File: src/rtl/rom_burst_arbiter.sv
// rom_burst_arbiter: round-robin burst arbiter in front of one shared
// synchronous single-port ROM (registered read data, 1-cycle latency).
// Each grant issues one ROM word per cycle and returns tagged read data.
// Build option: define ROM_BURST_ARB_RSP_REG_EN to add one register stage
// on the response outputs (response latency 2 instead of 1).
//
// state | meaning
// IDLE  | no burst open; grants a request and issues its word 0
// BURST | issuing words 1..len of the granted burst, one per cycle
module rom_burst_arbiter #(
  parameter int WIDTH   = 8,
  parameter int DEPTH   = 128,
  parameter int NUM_REQ = 2,
  parameter int LEN_W   = 4,
  localparam int AW     = $clog2(DEPTH),
  localparam int IDW    = $clog2(NUM_REQ)
) (
  input  logic                   i_clk,
  input  logic                   i_rst_n,
  input  logic [NUM_REQ-1:0]     i_req_valid,
  input  logic [NUM_REQ*AW-1:0]  i_req_addr,
  input  logic [NUM_REQ*LEN_W-1:0] i_req_len,
  output logic [NUM_REQ-1:0]     o_req_ready,
  output logic [AW-1:0]          o_rom_addr,
  input  logic [WIDTH-1:0]       i_rom_dout,
  output logic                   o_rsp_valid,
  output logic [IDW-1:0]         o_rsp_id,
  output logic [WIDTH-1:0]       o_rsp_data,
  output logic                   o_rsp_last,
  output logic                   o_busy
);

  typedef enum logic {S_IDLE = 1'b0, S_BURST = 1'b1} state_t;

  state_t           state, state_nx;
  logic [AW-1:0]    cur_addr, cur_addr_nx;
  logic [LEN_W-1:0] remaining, remaining_nx;
  logic [IDW-1:0]   owner, owner_nx;
  logic [IDW-1:0]   rr_ptr, rr_ptr_nx;

  logic             win_found;
  logic [IDW-1:0]   win_id;
  logic [AW-1:0]    win_addr;
  logic [LEN_W-1:0] win_len;

  logic             issue_v, issue_last;
  logic [IDW-1:0]   issue_id;
  logic             issue_v_d, last_d;
  logic [IDW-1:0]   id_d;
  logic [WIDTH-1:0] rsp_data_c;

  // Wrap by explicit compare so non-power-of-two depths stay in range.
  function automatic logic [AW-1:0] addr_inc(input logic [AW-1:0] a);
    return (a == AW'(DEPTH - 1)) ? '0 : a + AW'(1);
  endfunction

  // Round-robin search: first valid requester starting at rr_ptr.
  always_comb begin
    int idx;
    win_found = 1'b0;
    win_id    = '0;
    win_addr  = '0;
    win_len   = '0;
    for (int i = 0; i < NUM_REQ; i++) begin
      idx = int'(rr_ptr) + i;
      if (idx >= NUM_REQ) idx = idx - NUM_REQ;
      if (!win_found && i_req_valid[idx]) begin
        win_found = 1'b1;
        win_id    = IDW'(idx);
        win_addr  = i_req_addr[idx*AW +: AW];
        win_len   = i_req_len[idx*LEN_W +: LEN_W];
      end
    end
  end

  // FSM state and burst bookkeeping registers.
  always_ff @(posedge i_clk or negedge i_rst_n) begin
    if (!i_rst_n) begin
      state     <= S_IDLE;
      cur_addr  <= '0;
      remaining <= '0;
      owner     <= '0;
      rr_ptr    <= '0;
      issue_v_d <= 1'b0;
      id_d      <= '0;
      last_d    <= 1'b0;
    end else begin
      state     <= state_nx;
      cur_addr  <= cur_addr_nx;
      remaining <= remaining_nx;
      owner     <= owner_nx;
      rr_ptr    <= rr_ptr_nx;
      issue_v_d <= issue_v;
      id_d      <= issue_id;
      last_d    <= issue_last;
    end
  end

  // Next-state, grant and ROM issue decode. Grants are gated by i_rst_n so
  // no ready pulse escapes while reset is held.
  always_comb begin
    state_nx     = state;
    cur_addr_nx  = cur_addr;
    remaining_nx = remaining;
    owner_nx     = owner;
    rr_ptr_nx    = rr_ptr;
    o_req_ready  = '0;
    o_rom_addr   = '0;
    issue_v      = 1'b0;
    issue_id     = '0;
    issue_last   = 1'b0;
    case (state)
      S_IDLE: begin
        if (i_rst_n && win_found) begin
          o_req_ready[win_id] = 1'b1;
          o_rom_addr = win_addr;
          issue_v    = 1'b1;
          issue_id   = win_id;
          issue_last = (win_len == '0);
          rr_ptr_nx  = (win_id == IDW'(NUM_REQ - 1)) ? '0 : win_id + IDW'(1);
          if (win_len != '0) begin
            state_nx     = S_BURST;
            cur_addr_nx  = addr_inc(win_addr);
            remaining_nx = win_len;
            owner_nx     = win_id;
          end
        end
      end
      S_BURST: begin
        o_rom_addr   = cur_addr;
        issue_v      = 1'b1;
        issue_id     = owner;
        issue_last   = (remaining == LEN_W'(1));
        cur_addr_nx  = addr_inc(cur_addr);
        remaining_nx = remaining - LEN_W'(1);
        if (remaining == LEN_W'(1)) state_nx = S_IDLE;
      end
      default: state_nx = S_IDLE;
    endcase
  end

  assign o_busy = (state == S_BURST);

  // ROM data is passed through only alongside a valid word, so idle and
  // reset cycles show 0 instead of stale ROM output.
  assign rsp_data_c = issue_v_d ? i_rom_dout : '0;

`ifdef ROM_BURST_ARB_RSP_REG_EN
  // Extra output stage on the response path.
  always_ff @(posedge i_clk or negedge i_rst_n) begin
    if (!i_rst_n) begin
      o_rsp_valid <= 1'b0;
      o_rsp_id    <= '0;
      o_rsp_data  <= '0;
      o_rsp_last  <= 1'b0;
    end else begin
      o_rsp_valid <= issue_v_d;
      o_rsp_id    <= id_d;
      o_rsp_data  <= rsp_data_c;
      o_rsp_last  <= last_d;
    end
  end
`else
  assign o_rsp_valid = issue_v_d;
  assign o_rsp_id    = id_d;
  assign o_rsp_data  = rsp_data_c;
  assign o_rsp_last  = last_d;
`endif

endmodule

File: config.mk
export PLATFORM = asap7
export DESIGN_NAME = rom_burst_arbiter
export DESIGN_NICKNAME = d
export VERILOG_FILES = /design/src/rtl/rom_burst_arbiter.sv
export SDC_FILE = /design/constraint.sdc
export NUM_CORES = 1
export LEC_CHECK = 0
export ABC_AREA = 1
export ABC_CLOCK_PERIOD_IN_PS = 250
export CAP_MARGIN = 30
export CORE_ASPECT_RATIO = 1.4
export CORE_UTILIZATION = 52
export CORNER = BC
export CTS_BUF_LIST = BUFx8_ASAP7_75t_R BUFx16f_ASAP7_75t_R
export DETAILED_ROUTE_END_ITERATION = 12
export DONT_BUFFER_PORTS = 1
export PLACE_DENSITY = 0.7
export SYNTH_ARGS = -nofsm -noshare
export SYNTH_HDL_FRONTEND = slang
export SYNTH_SLANG_ARGS = --single-unit
File: constraint.sdc
# times in ps, capacitances in fF
create_clock -name i_clk -period 250 [get_ports i_clk]
set_input_delay 25 -clock i_clk [delete_from_list [all_inputs] [get_ports i_clk]]
set_output_delay 25 -clock i_clk [all_outputs]
set_load 1 [all_outputs]
File: asap7_excerpts/config.mk
# Some lines of asap7/config.mk
# The design's config.mk overrides what is set with ?=.
export DONT_USE_CELLS          = *x1p*_ASAP7* *xp*_ASAP7*
export DONT_USE_CELLS          += SDF* ICG*
export MIN_ROUTING_LAYER       ?= M2
export MIN_CLK_ROUTING_LAYER   ?= M4
export MAX_ROUTING_LAYER       ?= M7
File: asap7_excerpts/tech.lef
# Some lines of asap7/lef/asap7_tech_1x_201209.lef
LAYER M2
  TYPE ROUTING ;
  DIRECTION HORIZONTAL ;
  WIDTH 0.018 ;
  PITCH 0.045 0.036 ;
END M2
LAYER M3
  TYPE ROUTING ;
  DIRECTION VERTICAL ;
  PITCH 0.036 ;
  WIDTH 0.018 ;
END M3
LAYER M4
  TYPE ROUTING ;
  DIRECTION HORIZONTAL ;
  PITCH 0.048 ;
  WIDTH 0.024 ;
END M4
LAYER M5
  TYPE ROUTING ;
  DIRECTION VERTICAL ;
  PITCH 0.048 ;
  WIDTH 0.024 ;
END M5
LAYER M6
  TYPE ROUTING ;
  DIRECTION HORIZONTAL ;
  PITCH 0.064 ;
  WIDTH 0.032 ;
END M6
LAYER M7
  TYPE ROUTING ;
  DIRECTION VERTICAL ;
  PITCH 0.064 ;
  WIDTH 0.032 ;
  TYPE ROUTING ;
  DIRECTION VERTICAL ;
END M7
# Some lines of asap7/lef/asap7sc7p5t_28_R_1x_220121a.lef
SITE asap7sc7p5t
  CLASS CORE ;
  SIZE 0.054 BY 0.270 ;
END asap7sc7p5t
File: asap7_excerpts/setRC.tcl
# Some lines of asap7/setRC.tcl
# Resistance in kohm and capacitance in fF, per um of wire. Final timing uses extracted values instead.
set_layer_rc -layer M2 -resistance 4.62311E-02 -capacitance 1.84542E-01
set_layer_rc -layer M3 -resistance 3.63251E-02 -capacitance 1.53955E-01
set_layer_rc -layer M4 -resistance 2.03083E-02 -capacitance 1.89434E-01
set_layer_rc -layer M5 -resistance 1.93005E-02 -capacitance 1.71593E-01
set_layer_rc -layer M6 -resistance 1.18619E-02 -capacitance 1.76146E-01
set_layer_rc -layer M7 -resistance 1.25311E-02 -capacitance 1.47030E-01
set_wire_rc -signal -resistance 3.23151E-02 -capacitance 1.73323E-01
set_wire_rc -clock -resistance 5.13971E-02 -capacitance 1.44549E-01
File: asap7_excerpts/cells.lib
/* Parts of the Liberty data used for synthesis and timing (excerpt, values as in the source). It
   holds, for a selection of cell families, the type with the most instances after synthesis of the
   first run. It also covers part of the worst setup path after layout of the first run. Some of
   that path's arcs have their delay table, with only the index points near the path's slews and
   loads. Of an arc's conditions, only those that set its delay on the path are kept. The other
   tables are samples, cut to their first index points. Units and nominal conditions, the same in
   each file, are given once. Everything else is left out. */
/* asap7/lib/NLDM/asap7sc7p5t_AO_RVT_FF_nldm_211120.lib.gz */
library (asap7sc7p5t_AO_RVT_FF_nldm_211120) {
  delay_model : table_lookup;
  capacitive_load_unit (1,ff);
  leakage_power_unit : "1pW";
  time_unit : "1ps";
  voltage_unit : "1V";
  nom_temperature : 0;
  nom_voltage : 0.77;
  operating_conditions (PVT_0P77V_0C) {
    process : 1;
    temperature : 0;
    voltage : 0.77;
  }
  lu_table_template (delay_template_7x7_x1) {
    variable_1 : input_net_transition;
    variable_2 : total_output_net_capacitance;
  }
  cell (AOI21x1_ASAP7_75t_R) {
    area : 0.11664;
    leakage_power () {
      value : 80.7926;
    }
    pin (Y) {
      direction : output;
      function : "(!A1 * !B) + (!A2 * !B)";
      timing () {
        related_pin : "A1";
        timing_sense : negative_unate;
        timing_type : combinational;
        cell_rise (delay_template_7x7_x1) {
          index_1 ("10, 20, 40");
          index_2 ("1.44, 2.88, 5.76");
          values ( \
            "10.0689, 13.8955, 21.3279", \
            "11.8893, 16.1288, 23.6446", \
            "14.5985, 19.5889, 28.0893" \
          );
        }
      }
    }
    pin (A1) {
      direction : input;
      capacitance : 1.23979;
      rise_capacitance : 1.22328;
      fall_capacitance : 1.23979;
    }
    pin (A2) {
      direction : input;
      capacitance : 1.08977;
      rise_capacitance : 1.08884;
      fall_capacitance : 1.08977;
    }
    pin (B) {
      direction : input;
      capacitance : 1.24162;
      rise_capacitance : 1.24162;
      fall_capacitance : 1.23913;
    }
  }
}
/* asap7/lib/NLDM/asap7sc7p5t_INVBUF_RVT_FF_nldm_220122.lib.gz */
library (asap7sc7p5t_INVBUF_RVT_FF_nldm_211120) {
  lu_table_template (delay_template_7x7_x1) {
    variable_1 : input_net_transition;
    variable_2 : total_output_net_capacitance;
  }
  cell (BUFx3_ASAP7_75t_R) {
    area : 0.08748;
    pin (Y) {
      direction : output;
      function : "A";
      timing () {
        related_pin : "A";
        timing_sense : positive_unate;
        timing_type : combinational;
        cell_fall (delay_template_7x7_x1) {
          index_1 ("5, 10, 20, 40, 80");
          index_2 ("1.44, 2.88, 5.76");
          values ( \
            "12.1753, 13.7857, 16.5021", \
            "13.7892, 15.4008, 18.1104", \
            "16.8735, 18.4813, 21.196", \
            "21.4569, 23.1935, 26.0286", \
            "27.9178, 29.7985, 32.795" \
          );
        }
      }
    }
    pin (A) {
      direction : input;
      capacitance : 0.693513;
      rise_capacitance : 0.693366;
      fall_capacitance : 0.693513;
    }
  }
  cell (INVx1_ASAP7_75t_R) {
    area : 0.04374;
    leakage_power () {
      value : 32.6162;
    }
    pin (Y) {
      direction : output;
      function : "!A";
      timing () {
        related_pin : "A";
        timing_sense : negative_unate;
        timing_type : combinational;
        cell_fall (delay_template_7x7_x1) {
          index_1 ("10, 20");
          index_2 ("0.72, 1.44");
          values ( \
            "5.91043, 7.93671", \
            "7.4414, 10.1602" \
          );
        }
      }
    }
    pin (A) {
      direction : input;
      capacitance : 0.683716;
      rise_capacitance : 0.683678;
      fall_capacitance : 0.683716;
    }
  }
}
/* asap7/lib/NLDM/asap7sc7p5t_OA_RVT_FF_nldm_211120.lib.gz */
library (asap7sc7p5t_OA_RVT_FF_nldm_211120) {
  lu_table_template (delay_template_7x7_x1) {
    variable_1 : input_net_transition;
    variable_2 : total_output_net_capacitance;
  }
  cell (OAI21x1_ASAP7_75t_R) {
    area : 0.11664;
    leakage_power () {
      value : 91.5746;
    }
    pin (Y) {
      direction : output;
      function : "(!A1 * !A2) + (!B)";
      timing () {
        related_pin : "B";
        timing_sense : negative_unate;
        timing_type : combinational;
        when : "(!A1 * A2)";
        cell_fall (delay_template_7x7_x1) {
          index_1 ("5, 10, 20");
          index_2 ("2.88, 5.76");
          values ( \
            "10.8912, 16.7177", \
            "12.2977, 18.1639", \
            "15.2334, 21.1872" \
          );
        }
      }
    }
    pin (A1) {
      direction : input;
      capacitance : 1.23921;
      rise_capacitance : 1.23921;
      fall_capacitance : 1.22492;
    }
    pin (A2) {
      direction : input;
      capacitance : 1.07892;
      rise_capacitance : 1.07761;
      fall_capacitance : 1.07892;
    }
    pin (B) {
      direction : input;
      capacitance : 1.37889;
      rise_capacitance : 1.37827;
      fall_capacitance : 1.37889;
    }
  }
}
/* asap7/lib/NLDM/asap7sc7p5t_SIMPLE_RVT_FF_nldm_211120.lib.gz */
library (asap7sc7p5t_SIMPLE_RVT_FF_nldm_250407) {
  lu_table_template (delay_template_7x7) {
    variable_1 : input_net_transition;
    variable_2 : total_output_net_capacitance;
  }
  power_lut_template (power_template_7x7) {
    variable_1 : input_transition_time;
    variable_2 : total_output_net_capacitance;
  }
  cell (AND2x2_ASAP7_75t_R) {
    area : 0.08748;
    pin (Y) {
      direction : output;
      function : "(A * B)";
      timing () {
        related_pin : "A";
        timing_sense : positive_unate;
        timing_type : combinational;
        cell_fall (delay_template_7x7) {
          index_1 ("5, 10, 20");
          index_2 ("1.44, 2.88, 5.76");
          values ( \
            "14.7889, 17.0451, 20.8803", \
            "16.4898, 18.7461, 22.5859", \
            "19.8157, 22.0731, 25.917" \
          );
        }
      }
    }
    pin (A) {
      direction : input;
      capacitance : 0.565527;
      rise_capacitance : 0.565527;
      fall_capacitance : 0.554236;
    }
    pin (B) {
      direction : input;
      capacitance : 0.577011;
      rise_capacitance : 0.576139;
      fall_capacitance : 0.577011;
    }
  }
  cell (NAND2x1_ASAP7_75t_R) {
    area : 0.08748;
    cell_leakage_power : 73.0228;
    leakage_power () {
      value : 73.0228;
    }
    pin (Y) {
      direction : output;
      function : "(!A) + (!B)";
      timing () {
        related_pin : "A";
        timing_sense : negative_unate;
        timing_type : combinational;
        cell_rise (delay_template_7x7) {
          index_1 ("5, 10");
          index_2 ("1.44, 2.88, 5.76");
          values ( \
            "9.7572, 13.6493, 21.2951", \
            "11.4082, 15.3268, 23.0008" \
          );
        }
      }
      internal_power () {
        related_pin : "B";
        rise_power (power_template_7x7) {
          index_1 ("5, 10");
          index_2 ("0.72, 1.44");
          values ( \
            "0.258992, 0.283162", \
            "0.236216, 0.257186" \
          );
        }
      }
    }
    pin (A) {
      direction : input;
      capacitance : 1.07898;
      rise_capacitance : 1.07898;
      fall_capacitance : 1.04531;
    }
    pin (B) {
      direction : input;
      capacitance : 1.08055;
      rise_capacitance : 1.07894;
      fall_capacitance : 1.08055;
    }
  }
  cell (NOR2x1_ASAP7_75t_R) {
    area : 0.08748;
    cell_leakage_power : 45.8729;
    leakage_power () {
      value : 45.8729;
    }
    pin (Y) {
      direction : output;
      function : "(!A * !B)";
    }
    pin (A) {
      direction : input;
      capacitance : 1.08944;
      rise_capacitance : 1.05275;
      fall_capacitance : 1.08944;
    }
    pin (B) {
      direction : input;
      capacitance : 1.10419;
      rise_capacitance : 1.10419;
      fall_capacitance : 1.10223;
    }
  }
}
/* asap7/lib/NLDM/asap7sc7p5t_SEQ_RVT_FF_nldm_220123.lib */
library (asap7sc7p5t_SEQ_RVT_FF_nldm_220123) {
  lu_table_template (delay_template_7x7) {
    variable_1 : input_net_transition;
    variable_2 : total_output_net_capacitance;
  }
  cell (DFFASRHQNx1_ASAP7_75t_R) {
    area : 0.37908;
    pin (QN) {
      direction : output;
      function : "IQN";
      timing () {
        related_pin : "CLK";
        timing_sense : non_unate;
        timing_type : rising_edge;
        cell_fall (delay_template_7x7) {
          index_1 ("10, 20");
          index_2 ("1.44, 2.88");
          values ( \
            "41.9779, 48.2945", \
            "44.7739, 51.0991" \
          );
        }
      }
    }
    pin (CLK) {
      direction : input;
      capacitance : 0.503152;
      rise_capacitance : 0.503152;
      fall_capacitance : 0.502958;
    }
    pin (D) {
      direction : input;
      capacitance : 0.623429;
      rise_capacitance : 0.623429;
      fall_capacitance : 0.620511;
    }
    pin (RESETN) {
      direction : input;
      capacitance : 0.802909;
      rise_capacitance : 0.802909;
      fall_capacitance : 0.800303;
    }
    pin (SETN) {
      direction : input;
      capacitance : 1.16446;
      rise_capacitance : 1.16211;
      fall_capacitance : 1.16446;
    }
    ff (IQN,IQNN) {
      clear : "!SETN";
      clocked_on : "CLK";
      next_state : "!D";
      preset : "!RESETN";
    }
  }
}
== Use of the excerpt's cells after synthesis of the first run ==
Cells by type
  NAND2x1: number 56, area 4.899 um^2
  INVx1: number 40, area 1.750 um^2
  AOI21x1: number 26, area 3.033 um^2
  OAI21x1: number 21, area 2.449 um^2
  NOR2x1: number 21, area 1.837 um^2
  AND2x2: number 20, area 1.750 um^2
  DFFASRHQNx1: number 17, area 6.444 um^2
  other types (21): number 79, area 9.287 um^2
  all cells: number 280, area 31.449 um^2

== Cell delays on the worst setup path of the routed design of the first run ==
Extracted parasitics: loads include the wires, and delays are computed at the effective capacitance, not at the whole load.
Start of the path
  path type: flip-flop to output port
  launch clock arrival: 33.4 ps
Arcs
  DFFASRHQNx1: pins CLK -> QN, transitions rise -> fall, input wire delay 0.0 ps, slew at the input 11.2 ps, load capacitance 2.03 fF, arc delay 44.9 ps
  BUFx6f: pins A -> Y, transitions fall -> fall, input wire delay 0.1 ps, slew at the input 22.8 ps, load capacitance 9.04 fF, arc delay 20.0 ps
  BUFx3: pins A -> Y, transitions fall -> fall, input wire delay 0.4 ps, slew at the input 12.1 ps, load capacitance 2.19 fF, arc delay 15.2 ps
  NAND2x2: pins A -> Y, transitions fall -> rise, input wire delay 0.1 ps, slew at the input 7.2 ps, load capacitance 2.94 fF, arc delay 10.4 ps
  NAND2x2: pins A -> Y, transitions rise -> fall, input wire delay 0.3 ps, slew at the input 13.9 ps, load capacitance 7.93 fF, arc delay 13.9 ps
  BUFx3: pins A -> Y, transitions fall -> fall, input wire delay 0.3 ps, slew at the input 22.5 ps, load capacitance 1.27 fF, arc delay 17.2 ps
  NAND2x1: pins A -> Y, transitions fall -> rise, input wire delay 0.1 ps, slew at the input 6.0 ps, load capacitance 1.66 fF, arc delay 10.7 ps
  OAI21x1: pins B -> Y, transitions rise -> fall, input wire delay 0.2 ps, slew at the input 14.9 ps, load capacitance 3.74 fF, arc delay 15.3 ps
  AOI21x1: pins A1 -> Y, transitions fall -> rise, input wire delay 0.6 ps, slew at the input 25.2 ps, load capacitance 1.65 fF, arc delay 13.2 ps
  INVx1: pins A -> Y, transitions rise -> fall, input wire delay 0.1 ps, slew at the input 17.6 ps, load capacitance 0.60 fF, arc delay 6.7 ps
  AND2x2: pins A -> Y, transitions fall -> fall, input wire delay 0.0 ps, slew at the input 7.4 ps, load capacitance 1.34 fF, arc delay 15.4 ps
At the end point
  arrival time: 218.7 ps
  required time: 225.0 ps
  slack: 6.3 ps

==> impl_results.md, run 1 <==
- Final Cycle Share: 97.5%
- Worst slew pin tran: 109 ps
- Dominant cells by area after synthesis: DFFASRHQNx1 20%, NAND2x1 16%, AOI21x1 9.6%
- Die extent in x: 8.57 um
- Total CTS buffers: 3
- WP data required: 225 ps
- Post-route minimum period: 244 ps
- Startpoint Class: flop
- RePlAce Congestion: 0.507
- Mean area per synthesized cell: 0.112 um2
- Crit end category: output port
- Slew headroom: 65.9%
- Wirelength, routed: 601 um
- Vias post-DR: 2,366
- Core area: 58.2 um2
- TritonCTS clock tree: built
- Leak Pwr: 20.3 nW
- Drt wl/cell: 1.57 um
- Synth-to-layout area growth: 15.4%
- Synth top area share: 20.5%
- H-Tree Depth: 1
- Final instance area: 36.3 um2
- Most frequent cells in the layout: 56 x NAND2x1, 40 x INVx1, 26 x AOI21x1
- Die H: 11.2 um
- Area leader, netlist: DFFASRHQNx1
- Initial Utilization: 54.0%
- Compound-gate portion of the synthesized area: 32.1%
- Psw: 0.660 mW
- Largest net degree at the start of global routing: 25
- Setup TNS: 0 ps
- Most common cell after layout, fill and taps aside: NAND2x1
- Setup Skew: 1.61 ps
- Sink Count: 17
- Syn Std Cell Area: 31.4 um2
- First-pass DRT Iterations: 4
- Worst-path maximum fanout: 7
- CTS clk-pin slew, worst paths: 11 ps
- Simple-gate portion of the synthesized area: 35.7%
- Area of the die: 96.0 um2
- Share of cells above drive strength 1: 24.8%
- Sw Share: 50.0%
- Outcome: finished clean
- Post-route setup slack: 6.32 ps
- Synth unique cells: 28
- Min-Delay Path Class: primary input to async pin
- Clock latency on the worst-skew pair: 34 ps
- Initial DRC Count: 27
- Pre-CTS setup slack: -8.07 ps
- Max Root-Sink Buffers: 2
- Placed cell area: 33.8 um2
- Sequential area share after synthesis: 20.5%
- Slew Limit Fails: 0
- Worst hold slack: 10.7 ps
- Final ANT Viol Nets: 0
- Vias in the first global route: 2,226
- Endpoints failing setup: 0
- Num ports: 55
- Fin nets: 353
- Maximum VDD drop: 6.96 mV
- DR vias/cell: 6.16
- R2R setup slack: 11 ps
- GRT Total Usage: 7.78%
- PD cells: 36,300 nW/um2
- Half-perimeter wire length after placement: 491 um
- Synthesis-stage register bit count: 17
- Arr. time, crit path: 219 ps
- Synthesized-area fraction occupied by adder cells: 0%
- Gr ovfl total: 0
- Fin. Hold Viols: 0
- # rows: 33
- Main combinational cell family by area after synthesis: simple AND/OR/NAND/NOR gates
- DRC viols: 0
- Final-layout fill cell count: 344
- Comb power frac: 76.3%
- First-pass GRT wire length: 979 um
- RSZ-0062 raised after global routing: false
- P_int: 0.659 mW
- Antenna cells: 0
- Port-buffer cells: 0
- Syn Inst Count: 280
- Crit Path Category: flop to output port
- Max Clk Rate: 4100 MHz
- Sequential Power Share: 16.7%
- Xor/xnor cell area share of the yosys netlist: 2.04%
- Synth warn: 1
- CTS Root Cell: BUFx8
- Max-Cap Viols: 0
- Clock power frac: 7.0%
==> path summary, 6_finish.rpt <==
path	end	cells past startpoint	start
setup / recovery	o_rom_addr[0]	10	rr_ptr
hold / removal	remaining[3]	2	i_rst_n
setup reg to reg	cur_addr[6]	12	rr_ptr
hold reg to reg	remaining[3]	1	remaining[3]
max in group asynchronous	o_rsp_valid	2	i_rst_n
min in group i_clk	cur_addr[5]	3	i_rst_n
==> stage by stage <==
stage	total power, mW	instances	util, %
2_1_floorplan	1.09	296	-
3_3_place_gp	1.14	360	58.1
3_5_place_dp	1.15	360	58.1
4_1_cts	1.27	372	60.6
5_1_grt	1.37	384	62.4
6_report	1.32	384	62.4
==> per-layer routing <==
| layer | routed length (um) | GRT usage (%) | part of all wire, % |
|---|---|---|---|
| M2 | 208 | 15.6 | 35 |
| M3 | 317 | 17.5 | 53 |
| M4 | 49 | 1.59 | 8.2 |
| M5 | 26 | 2.74 | 4.3 |
| M6 | 0 | 0 | 0 |
| M7 | 0 | 0 | 0 |
==> worst max-delay path, stage by stage (launching register included) <==
cell	delay, ps
DFFASRHQNx1	45
BUFx6f	20
BUFx3	15
NAND2x2	10
NAND2x2	14
BUFx3	17
NAND2x1	11
OAI21x1	15
AOI21x1	13
INVx1	7
AND2x2	15
==> power by group through the flow <==
stage | sequential, mW | combinational (mW) | clock, mW
after global routing | 0.224 | 1.05 | 0.0959
after floorplan | 0.218 | 0.869 | 0
after global placement | 0.222 | 0.922 | 0
after CTS | 0.220 | 0.958 | 0.0934
after detailed placement | 0.222 | 0.928 | 0
final | 0.221 | 1.01 | 0.0926
==> final cells by class <==
type                    instances  area (um2)  share of cell area (%)
clock buffers                   3       0.525                    1.45
inverters                      42        1.97                    5.42
well taps                      66        1.92                    5.30
clock inverters                 1      0.0583                   0.161
tie cells                      17       0.744                    2.05
flip-flops and latches         17        6.44                    17.8
multi-input cells             210        21.9                    60.4
repair buffers                 28        2.70                    7.43
==> cells in the mapped netlist <==
cell,number
AND3x1,5
XNOR2x2,1
AOI211x1,2
AO21x1,11
NOR2x1,21
OA22x2,1
AND2x2,20
INVx8,1
AOI22x1,9
OR2x2,2
BUFx2,7
NAND3x1,2
INVx2,1
OR4x1,3
OAI21x1,21
TIEHIx1,1
NAND2x1,56
XOR2x2,3
BUFx12f,1
BUFx6f,2
OA21x2,9
AO22x1,7
DFFASRHQNx1,17
INVx1,40
NOR2x2,2
OR3x1,2
NAND2x2,7
AOI21x1,26
==> registers in the layout (all words and copies together), names as in the netlist <==
register,count
o_rsp_id,1
cur_addr,7
o_rsp_last,1
rr_ptr,1
o_rsp_valid,1
remaining,4
o_busy,1
owner,1
==> cell families (layout without fill, tap and decap cells) <==
| logic type | count (synthesis) | after routing |
|---|---|---|
| AND/OR/NAND/NOR | 120 | 120 |
| buffers and inverters | 52 | 74 |
| other | 1 | 17 |
| XOR/XNOR | 4 | 4 |
| flip-flops | 17 | 17 |
| AO/OA/AOI/OAI | 86 | 86 |
==> repair_timing <==
| action | CTS | global route |
|---|---|---|
| endpoints found under the hold margin | 17 | 0 |
| cloned | 0 | 1 |
| hold buffers | 2 | 0 |
| setup buffers | 6 | 11 |
| setup endpoints to repair | 10 | 15 |
| pin swaps | 3 | 7 |
| resized for setup | 0 | 1 |
No activity file was read; power rests on OpenSTA's default activity.
==> run 2, diff against run 1 <==
Settings changed: ABC_AREA 1 to unset, ABC_CLOCK_PERIOD_IN_PS 250 to 230, CORE_ASPECT_RATIO 1.4 to 1.75, PLACE_DENSITY 0.7 to 0.68.
Clock period 250 ps to 230 ps, I/O delays scaled along.
==> impl_results.md, run 2 <==
- Arr. time, crit path: 244 ps (was 219 ps)
- Max Clk Rate: 4480 MHz
- Sink Count: 17 (unchanged)
- Clock power frac: 12.9% (was 7.0%)
- # rows: 29 (was 33)
- Multi-input gate area: 11.8 um2 (was 21.9 um2)
- Psw: 0.293 mW (was 0.660 mW)
- Most frequent cells after synthesis: 17 x DFFASRHQNx1, 16 x INVx1, 13 x AND2x2, 11 x AO32x1, 10 x OR2x2 (was 56 x NAND2x1, 40 x INVx1, 26 x AOI21x1, 21 x NOR2x1, 21 x OAI21x1)
- CTS clk-pin slew, worst paths: 11 ps (about the same)
- DR vias/cell: 7.06 (was 6.16)
- Wirelength, routed: 477 um (was 601 um)
- Port-buffer cells: 0 (unchanged)
- Crit end category: flop (was output port)
- Main combinational cell family by area after synthesis: compound AO/OA/AOI/OAI gates (was simple AND/OR/NAND/NOR gates)
- Synth async-reset ratio: 100% (unchanged)
- Drt wl/cell: 2.06 um (was 1.57 um)
- Vias post-DR: 1,638 (was 2,366)
- Worst-path maximum fanout: 11 (was 7)
- Startpoint Class: flop (unchanged)
- Layout Utilization: 63.8% (was 62.4%)
- Area of the die: 67.8 um2 (was 96.0 um2)
- Maximum VDD drop: 7.53 mV (was 6.96 mV)
- Sequential Power Share: 32.2% (was 16.7%)
- Dominant cells by area after synthesis: DFFASRHQNx1 33%, AO32x1 6.5%, AND2x2 5.7% (was DFFASRHQNx1 20%, NAND2x1 16%, AOI21x1 9.6%)
- Antenna cells: 0 (unchanged)
- Max Root-Sink Buffers: 2 (unchanged)
- Slowest CP cell: DFFASRHQNx1 (unchanged)
- Area leader, netlist: DFFASRHQNx1 (unchanged)
- Max-Cap Viols: 0 (unchanged)
- Endpoints failing setup: 0 (unchanged)
- PD cells: 33,300 nW/um2 (was 36,300 nW/um2)
- Cell Chain, Critical Path: OA21x2, AO32x1, AND5x2, AND2x2, XNOR2x1, OA211x2 (was BUFx6f, BUFx3, NAND2x2, NAND2x2, BUFx3, NAND2x1, OAI21x1, AOI21x1, INVx1, AND2x2)
- Sequential area share after synthesis: 32.5% (was 20.5%)
- Seq. cell area: 6.44 um2 (unchanged)
- TritonCTS clock tree: built (unchanged)
- M3 wire length: 251 um (was 317 um)
- Compound-gate portion of the synthesized area: 31.7% (was 32.1%)
- Critical path buffers and inverters: 0 (was 4)
- Vias in the first global route: 1,569 (was 2,226)
- Clock latency on the worst-skew pair: 34 ps (about the same)
- RSZ-0062 raised after global routing: false (unchanged)
- Leak Pwr: 11.8 nW (was 20.3 nW)
- Fin nets: 209 (was 353)
- Largest net degree at the start of global routing: 19 (was 25)
- Synthesis-stage register bit count: 17 (unchanged)
- Slew Limit Fails: 0 (unchanged)
- Syn Inst Count: 152 (was 280)
- Sw Share: 38.4% (was 50.0%)
- CTS Root Cell: BUFx8 (unchanged)
- WP data required: 250 ps (was 225 ps)
- Synth top area share: 32.5% (was 20.5%)
- M2 Routed Length: 130 um (was 208 um)
- Half-perimeter wire length after placement: 385 um (was 491 um)
- H-Tree Depth: 1 (unchanged)
- Simple-gate portion of the synthesized area: 23.7% (was 35.7%)
- Fin. Hold Viols: 0 (unchanged)
- Syn Std Cell Area: 19.8 um2 (was 31.4 um2)
- Share of cells above drive strength 1: 35.1% (was 24.8%)
- DRC viols: 0 (unchanged)
- Synth-to-layout area growth: 15.7% (was 15.4%)
- Routed wl M4: 56 um (was 49 um)
- Max FFs per register: 7 (unchanged)
- Initial DRC Count: 20 (was 27)
- Mean area per synthesized cell: 0.130 um2 (was 0.112 um2)
- Xor/xnor cell area share of the yosys netlist: 4.19% (was 2.04%)
- Synthesized-area fraction occupied by adder cells: 0% (unchanged)
- Num ports: 55 (unchanged)
- Die H: 10.2 um (was 11.2 um)
- Setup TNS: 0 ps (unchanged)
- Final Cycle Share: 97.0%
- Delay-heaviest family, CP: compound AO/OA/AOI/OAI gates (was buffers and inverters)
- CP peak stage delay: 49 ps (was 45 ps)
- Crit Path Category: flop to flop (was flop to output port)
- Gr ovfl total: 0 (unchanged)
- Outcome: finished clean (unchanged)
- Final ANT Viol Nets: 0 (unchanged)
- Initial Utilization: 55.1% (was 54.0%)
- Slew headroom: 80.2% (was 65.9%)
- Post-route minimum period: 223 ps
- Synth warn: 1 (unchanged)
- Setup Skew: 1.51 ps (was 1.61 ps)
- Min-Delay Path Class: primary input to flop (was primary input to async pin)
- Primary FF master, synth: DFFASRHQNx1 (unchanged)
- Worst slew pin tran: 63.4 ps (was 109 ps)
- Comb power frac: 54.9% (was 76.3%)
- Top Registers: cur_addr: 7 flops, remaining: 4 flops (unchanged)
- Most frequent cells in the layout: 17 x INVx1, 17 x DFFASRHQNx1, 17 x TIEHIx1 (was 56 x NAND2x1, 40 x INVx1, 26 x AOI21x1)
- Synth unique cells: 35 (was 28)
- RePlAce Congestion: 0.601 (was 0.507)
- First-pass GRT wire length: 741 um (was 979 um)
- First-pass DRT Iterations: 2 (was 4)
- Largest Register: cur_addr (unchanged)
- Total CTS buffers: 3 (unchanged)
- Core area: 35.9 um2 (was 58.2 um2)
- GRT Total Usage: 8.73% (was 7.78%)
- Final-layout fill cell count: 212 (was 344)
- P_int: 0.470 mW (was 0.659 mW)
- Top-count cell post-synth: DFFASRHQNx1 (was NAND2x1)
- Die extent in x: 6.67 um (was 8.57 um)
-- run 2: repair_timing --
action | 4_1_cts | 5_1_grt
gates resized for setup | 0 | 0
endpoints found under the hold margin | 18 | 0
setup buffers | 0 | 0
hold buffers | 4 | 0
-- run 2: cell families after synthesis --
family	after synthesis
buffers and inverters	26
AND/OR/NAND/NOR	49
flip-flops	17
XOR/XNOR	5
AO/OA/AOI/OAI	54
other	1
-- run 2: through the flow --
step / power, mW / std cells / hold slack (ps) / setup WS [ps] / instance area (um2)
after CTS: 0.763 / 232 / 5.90 / 9.05 / 22.9
after detailed placement: 0.661 / 224 / 6.54 / 9.93 / 22.1
final: 0.763 / 232 / 6.29 / 6.82 / 22.9
after floorplan: 0.613 / 168 / 6.10 / 16.3 / 20.5
after global routing: 0.786 / 232 / 6.32 / 2.35 / 22.9
after global placement: 0.655 / 224 / 6.48 / 13.6 / 22.1
-- run 2: worst reg2reg max path, stage by stage (launching register included) --
cell and delay, ps:
DFFASRHQNx1 49, OA21x2 34, AO32x1 40, AND5x2 35, AND2x2 18, XNOR2x1 15
OA211x2 20
-- run 2: final cells by class --
type	instances	share of cell area, %
multi-input cells	108	51.5
flip-flops and latches	17	28.1
well taps	58	7.38
repair buffers	11	3.94
inverters	17	3.31
tie cells	17	3.24
clock buffers	3	2.29
clock inverters	1	0.191
-- run 2: worst paths after layout --
path	from	to	slack, ps	cells past startpoint
setup / recovery	rr_ptr	cur_addr[6]	7	6
hold / removal	i_req_valid[1]	o_rsp_valid	6	3
setup reg to reg	rr_ptr	cur_addr[6]	7	6
hold reg to reg	cur_addr[2]	cur_addr[2]	44	1
max in group asynchronous	i_rst_n	remaining[2]	208	2
min in group asynchronous	i_rst_n	o_rsp_valid	9	2
-- run 2: per-layer routing --
layer	GRT usage (%)	part of all wire [%]	up-vias
M4	3.45	12	41
M3	19.5	53	164
M5	4.42	8.2	0
M7	0	0	-
M6	0	0	0
M1	-	-	568
M2	14.9	27	865
-- run 2: power groups by stage --
stage               Clock (mW)  Combinational [mW]  Sequential (mW)
floorplan                    0               0.376            0.237
global placement             0               0.409            0.246
detailed placement           0               0.413            0.248
CTS                     0.0988               0.419            0.246
global route             0.102               0.435            0.249
finish                  0.0985               0.419            0.246
==> run 3, diff against run 2 <==
--- a/constraint.sdc
+++ b/constraint.sdc
@@ -3,3 +3,3 @@
 set_input_delay 23 -clock i_clk [delete_from_list [all_inputs] [get_ports i_clk]]
 set_output_delay 23 -clock i_clk [all_outputs]
-set_load 1 [all_outputs]
+set_load 10 [all_outputs]
==> impl_results.md, run 3 (synthesis gave the netlist of run 2 again) <==
- Outcome: finished clean (unchanged)
- Reg-to-reg critical path startpoint: rr_ptr (unchanged)
- Num ports: 55 (unchanged)
- RePlAce Congestion: 0.595 (was 0.601)
- Max Clk Rate: 4370 MHz (was 4480 MHz)
- Min-Delay Path Class: primary input to flop (unchanged)
- M3 wire length: 269 um (was 251 um)
- Crit end category: output port (was flop)
- Port-buffer cells: 0 (unchanged)
- CTS Root Cell: BUFx8 (unchanged)
- Crit path capture: o_rom_addr[1] (was cur_addr[6])
- Area of the die: 67.8 um2 (unchanged)
- Antenna cells: 0 (unchanged)
- Max FFs per register: 7 (unchanged)
- First-pass GRT wire length: 747 um (was 741 um)
- Vias post-DR: 1,628 (was 1,638)
- Critical path buffers and inverters: 2 (was 0)
- Crit Path Category: flop to output port (was flop to flop)
- Delay-heaviest family, CP: compound AO/OA/AOI/OAI gates (unchanged)
- Half-perimeter wire length after placement: 393 um (was 385 um)
- Die H: 10.2 um (unchanged)
- Wirelength, routed: 485 um (was 477 um)
- Max-Cap Viols: 0 (unchanged)
- Post-Place Cells: 231 (was 224)
- Slowest CP cell: DFFASRHQNx1 (unchanged)
- Die extent in x: 6.67 um (unchanged)
- Pre-CTS setup slack: 12.8 ps (was 9.93 ps)
- Post-route setup slack: 1.35 ps (was 6.82 ps)
- Final Cycle Share: 99.4% (was 97.0%)
- Top Registers: cur_addr: 7 flops, remaining: 4 flops (unchanged)
- Post-route minimum period: 229 ps (was 223 ps)
- Startpoint Class: flop (unchanged)
- Setup Skew: 1.19 ps (was 1.51 ps)
- Fin. Hold Viols: 0 (unchanged)
- Sink Count: 17 (unchanged)
- Final ANT Viol Nets: 0 (unchanged)
- M2 Routed Length: 133 um (was 130 um)
- Reg2reg path depth: 7 (was 6)
- # rows: 29 (unchanged)
- CP peak stage delay: 48 ps (was 49 ps)
- DRC viols: 0 (unchanged)
- TritonCTS clock tree: built (unchanged)
- Core area: 35.9 um2 (unchanged)
- Cell Count, Final, Fillers Out: 242 (was 232)
- Arr. time, crit path: 206 ps (was 244 ps)
- Worst r2r dst: cur_addr[1] (was cur_addr[6])
- Slew Limit Fails: 0 (unchanged)
- Largest Register: cur_addr (unchanged)
- First-pass DRT Iterations: 4 (was 2)
- Largest net degree at the start of global routing: 19 (unchanged)
- RSZ-0062 raised after global routing: true (was false)
- Final instance area: 24.2 um2 (was 22.9 um2)
- CTS clk-pin slew, worst paths: 11 ps (about the same)
- Synth-to-layout area growth: 22.0% (was 15.7%)
- Placed cell area: 23.0 um2 (was 22.1 um2)
- Gr ovfl total: 0 (unchanged)
- Drt wl/cell: 2.00 um (was 2.06 um)
- Vias in the first global route: 1,570 (was 1,569)
- Routed wl M4: 47 um (was 56 um)
- Clock latency on the worst-skew pair: 33 ps (was 34 ps)
- Slew headroom: 69.1% (was 80.2%)
- Layout Utilization: 67.3% (was 63.8%)
- GRT Total Usage: 8.87% (was 8.73%)
- Fin nets: 219 (was 209)
- Worst-path maximum fanout: 10 (was 11)
- Critical path origin: rr_ptr (unchanged)
- Initial DRC Count: 29 (was 20)
- Maximum VDD drop: 11.5 mV (was 7.53 mV)
- Worst hold slack: 6.18 ps (was 6.29 ps)
- Most frequent cells in the layout: 17 x INVx1, 17 x DFFASRHQNx1, 17 x TIEHIx1 (unchanged)
- H-Tree Depth: 1 (unchanged)
- Final-layout fill cell count: 202 (was 212)
- DR vias/cell: 6.73 (was 7.06)
- Initial Utilization: 55.1% (unchanged)
- Cell Chain, Critical Path: OA21x2, AO32x1, BUFx3, AO22x1, BUFx6f (was OA21x2, AO32x1, AND5x2, AND2x2, XNOR2x1, OA211x2)
- CP Depth: 5 (was 6)
- R2R setup slack: 11 ps (was 7 ps)
- WP data required: 207 ps (was 250 ps)
- Leak Pwr: 12.9 nW (was 11.8 nW)
- Endpoints failing setup: 0 (unchanged)
- Worst slew pin tran: 98.9 ps (was 63.4 ps)
- Total CTS buffers: 3 (unchanged)
- PD cells: 41,700 nW/um2 (was 33,300 nW/um2)
- Share of cells above drive strength 1: 38.6% (was 35.1%)
- Max Root-Sink Buffers: 2 (unchanged)
[run 3: worst reg2reg max path, stage delays in order (launching register included)]
cell and delay [ps]:
DFFASRHQNx1 48, NAND2x1 34, AND2x4 28, AOI22x1 15
AO21x2 27, NAND2x2 13, OA21x2 18, OA222x2 24
[run 3: cell type report]
cell class / count / area [um2] / area share (%)
Multi-Input combinational cell: 108 / 11.8 / 48.9
Clock inverter: 1 / 0.0437 / 0.181
Clock buffer: 3 / 0.525 / 2.17
Timing Repair Buffer: 21 / 2.16 / 8.93
Tap cell: 58 / 1.69 / 7.00
Sequential cell: 17 / 6.44 / 26.7
Inverter: 17 / 0.758 / 3.14
Tie cell: 17 / 0.744 / 3.08
[run 3: repair_timing]
| action | 4_1_cts | 5_1_grt |
|---|---|---|
| endpoints found under the setup margin | 1 | 2 |
| hold buffers | 4 | 0 |
| gates resized for setup | 0 | 1 |
| pin swaps | 0 | 1 |
| hold endpoints to repair | 18 | 0 |
| setup buffers | 1 | 2 |
[run 3: worst min-delay path by stage]
stage,cells past startpoint,from,slack (ps),to
after floorplan,0,i_rst_n,6,cur_addr[0]
after global placement,0,i_rst_n,7,o_rsp_id
after detailed placement,0,i_rst_n,7,o_rsp_valid
after CTS,3,i_req_valid[1],5,o_rsp_valid
after global routing,3,i_req_valid[1],6,o_rsp_valid
final,3,i_req_valid[1],6,o_rsp_valid
[run 3: layer usage]
layer	track usage (%)	vias to the layer above	part of all wire, %
M6	0	0	0
M4	3.65	47	9.7
M2	14.8	862	27
M5	3.99	0	7.2
M3	20.4	130	55
M1	-	589	-
M7	0	-	0
[run 3: metrics by stage]
step,TNS [ps],power (mW)
2_1_floorplan,0,0.782
3_3_place_gp,0,0.888
3_5_place_dp,0,0.895
4_1_cts,0,1.00
5_1_grt,-1.33,1.03
6_report,0,1.01
[run 3: power by group]
part / total [mW] / switching [mW] / internal, mW
clock: 0.0991 / 0.0390 / 0.0601
sequential: 0.245 / 0.0510 / 0.194
combinational: 0.663 / 0.383 / 0.280
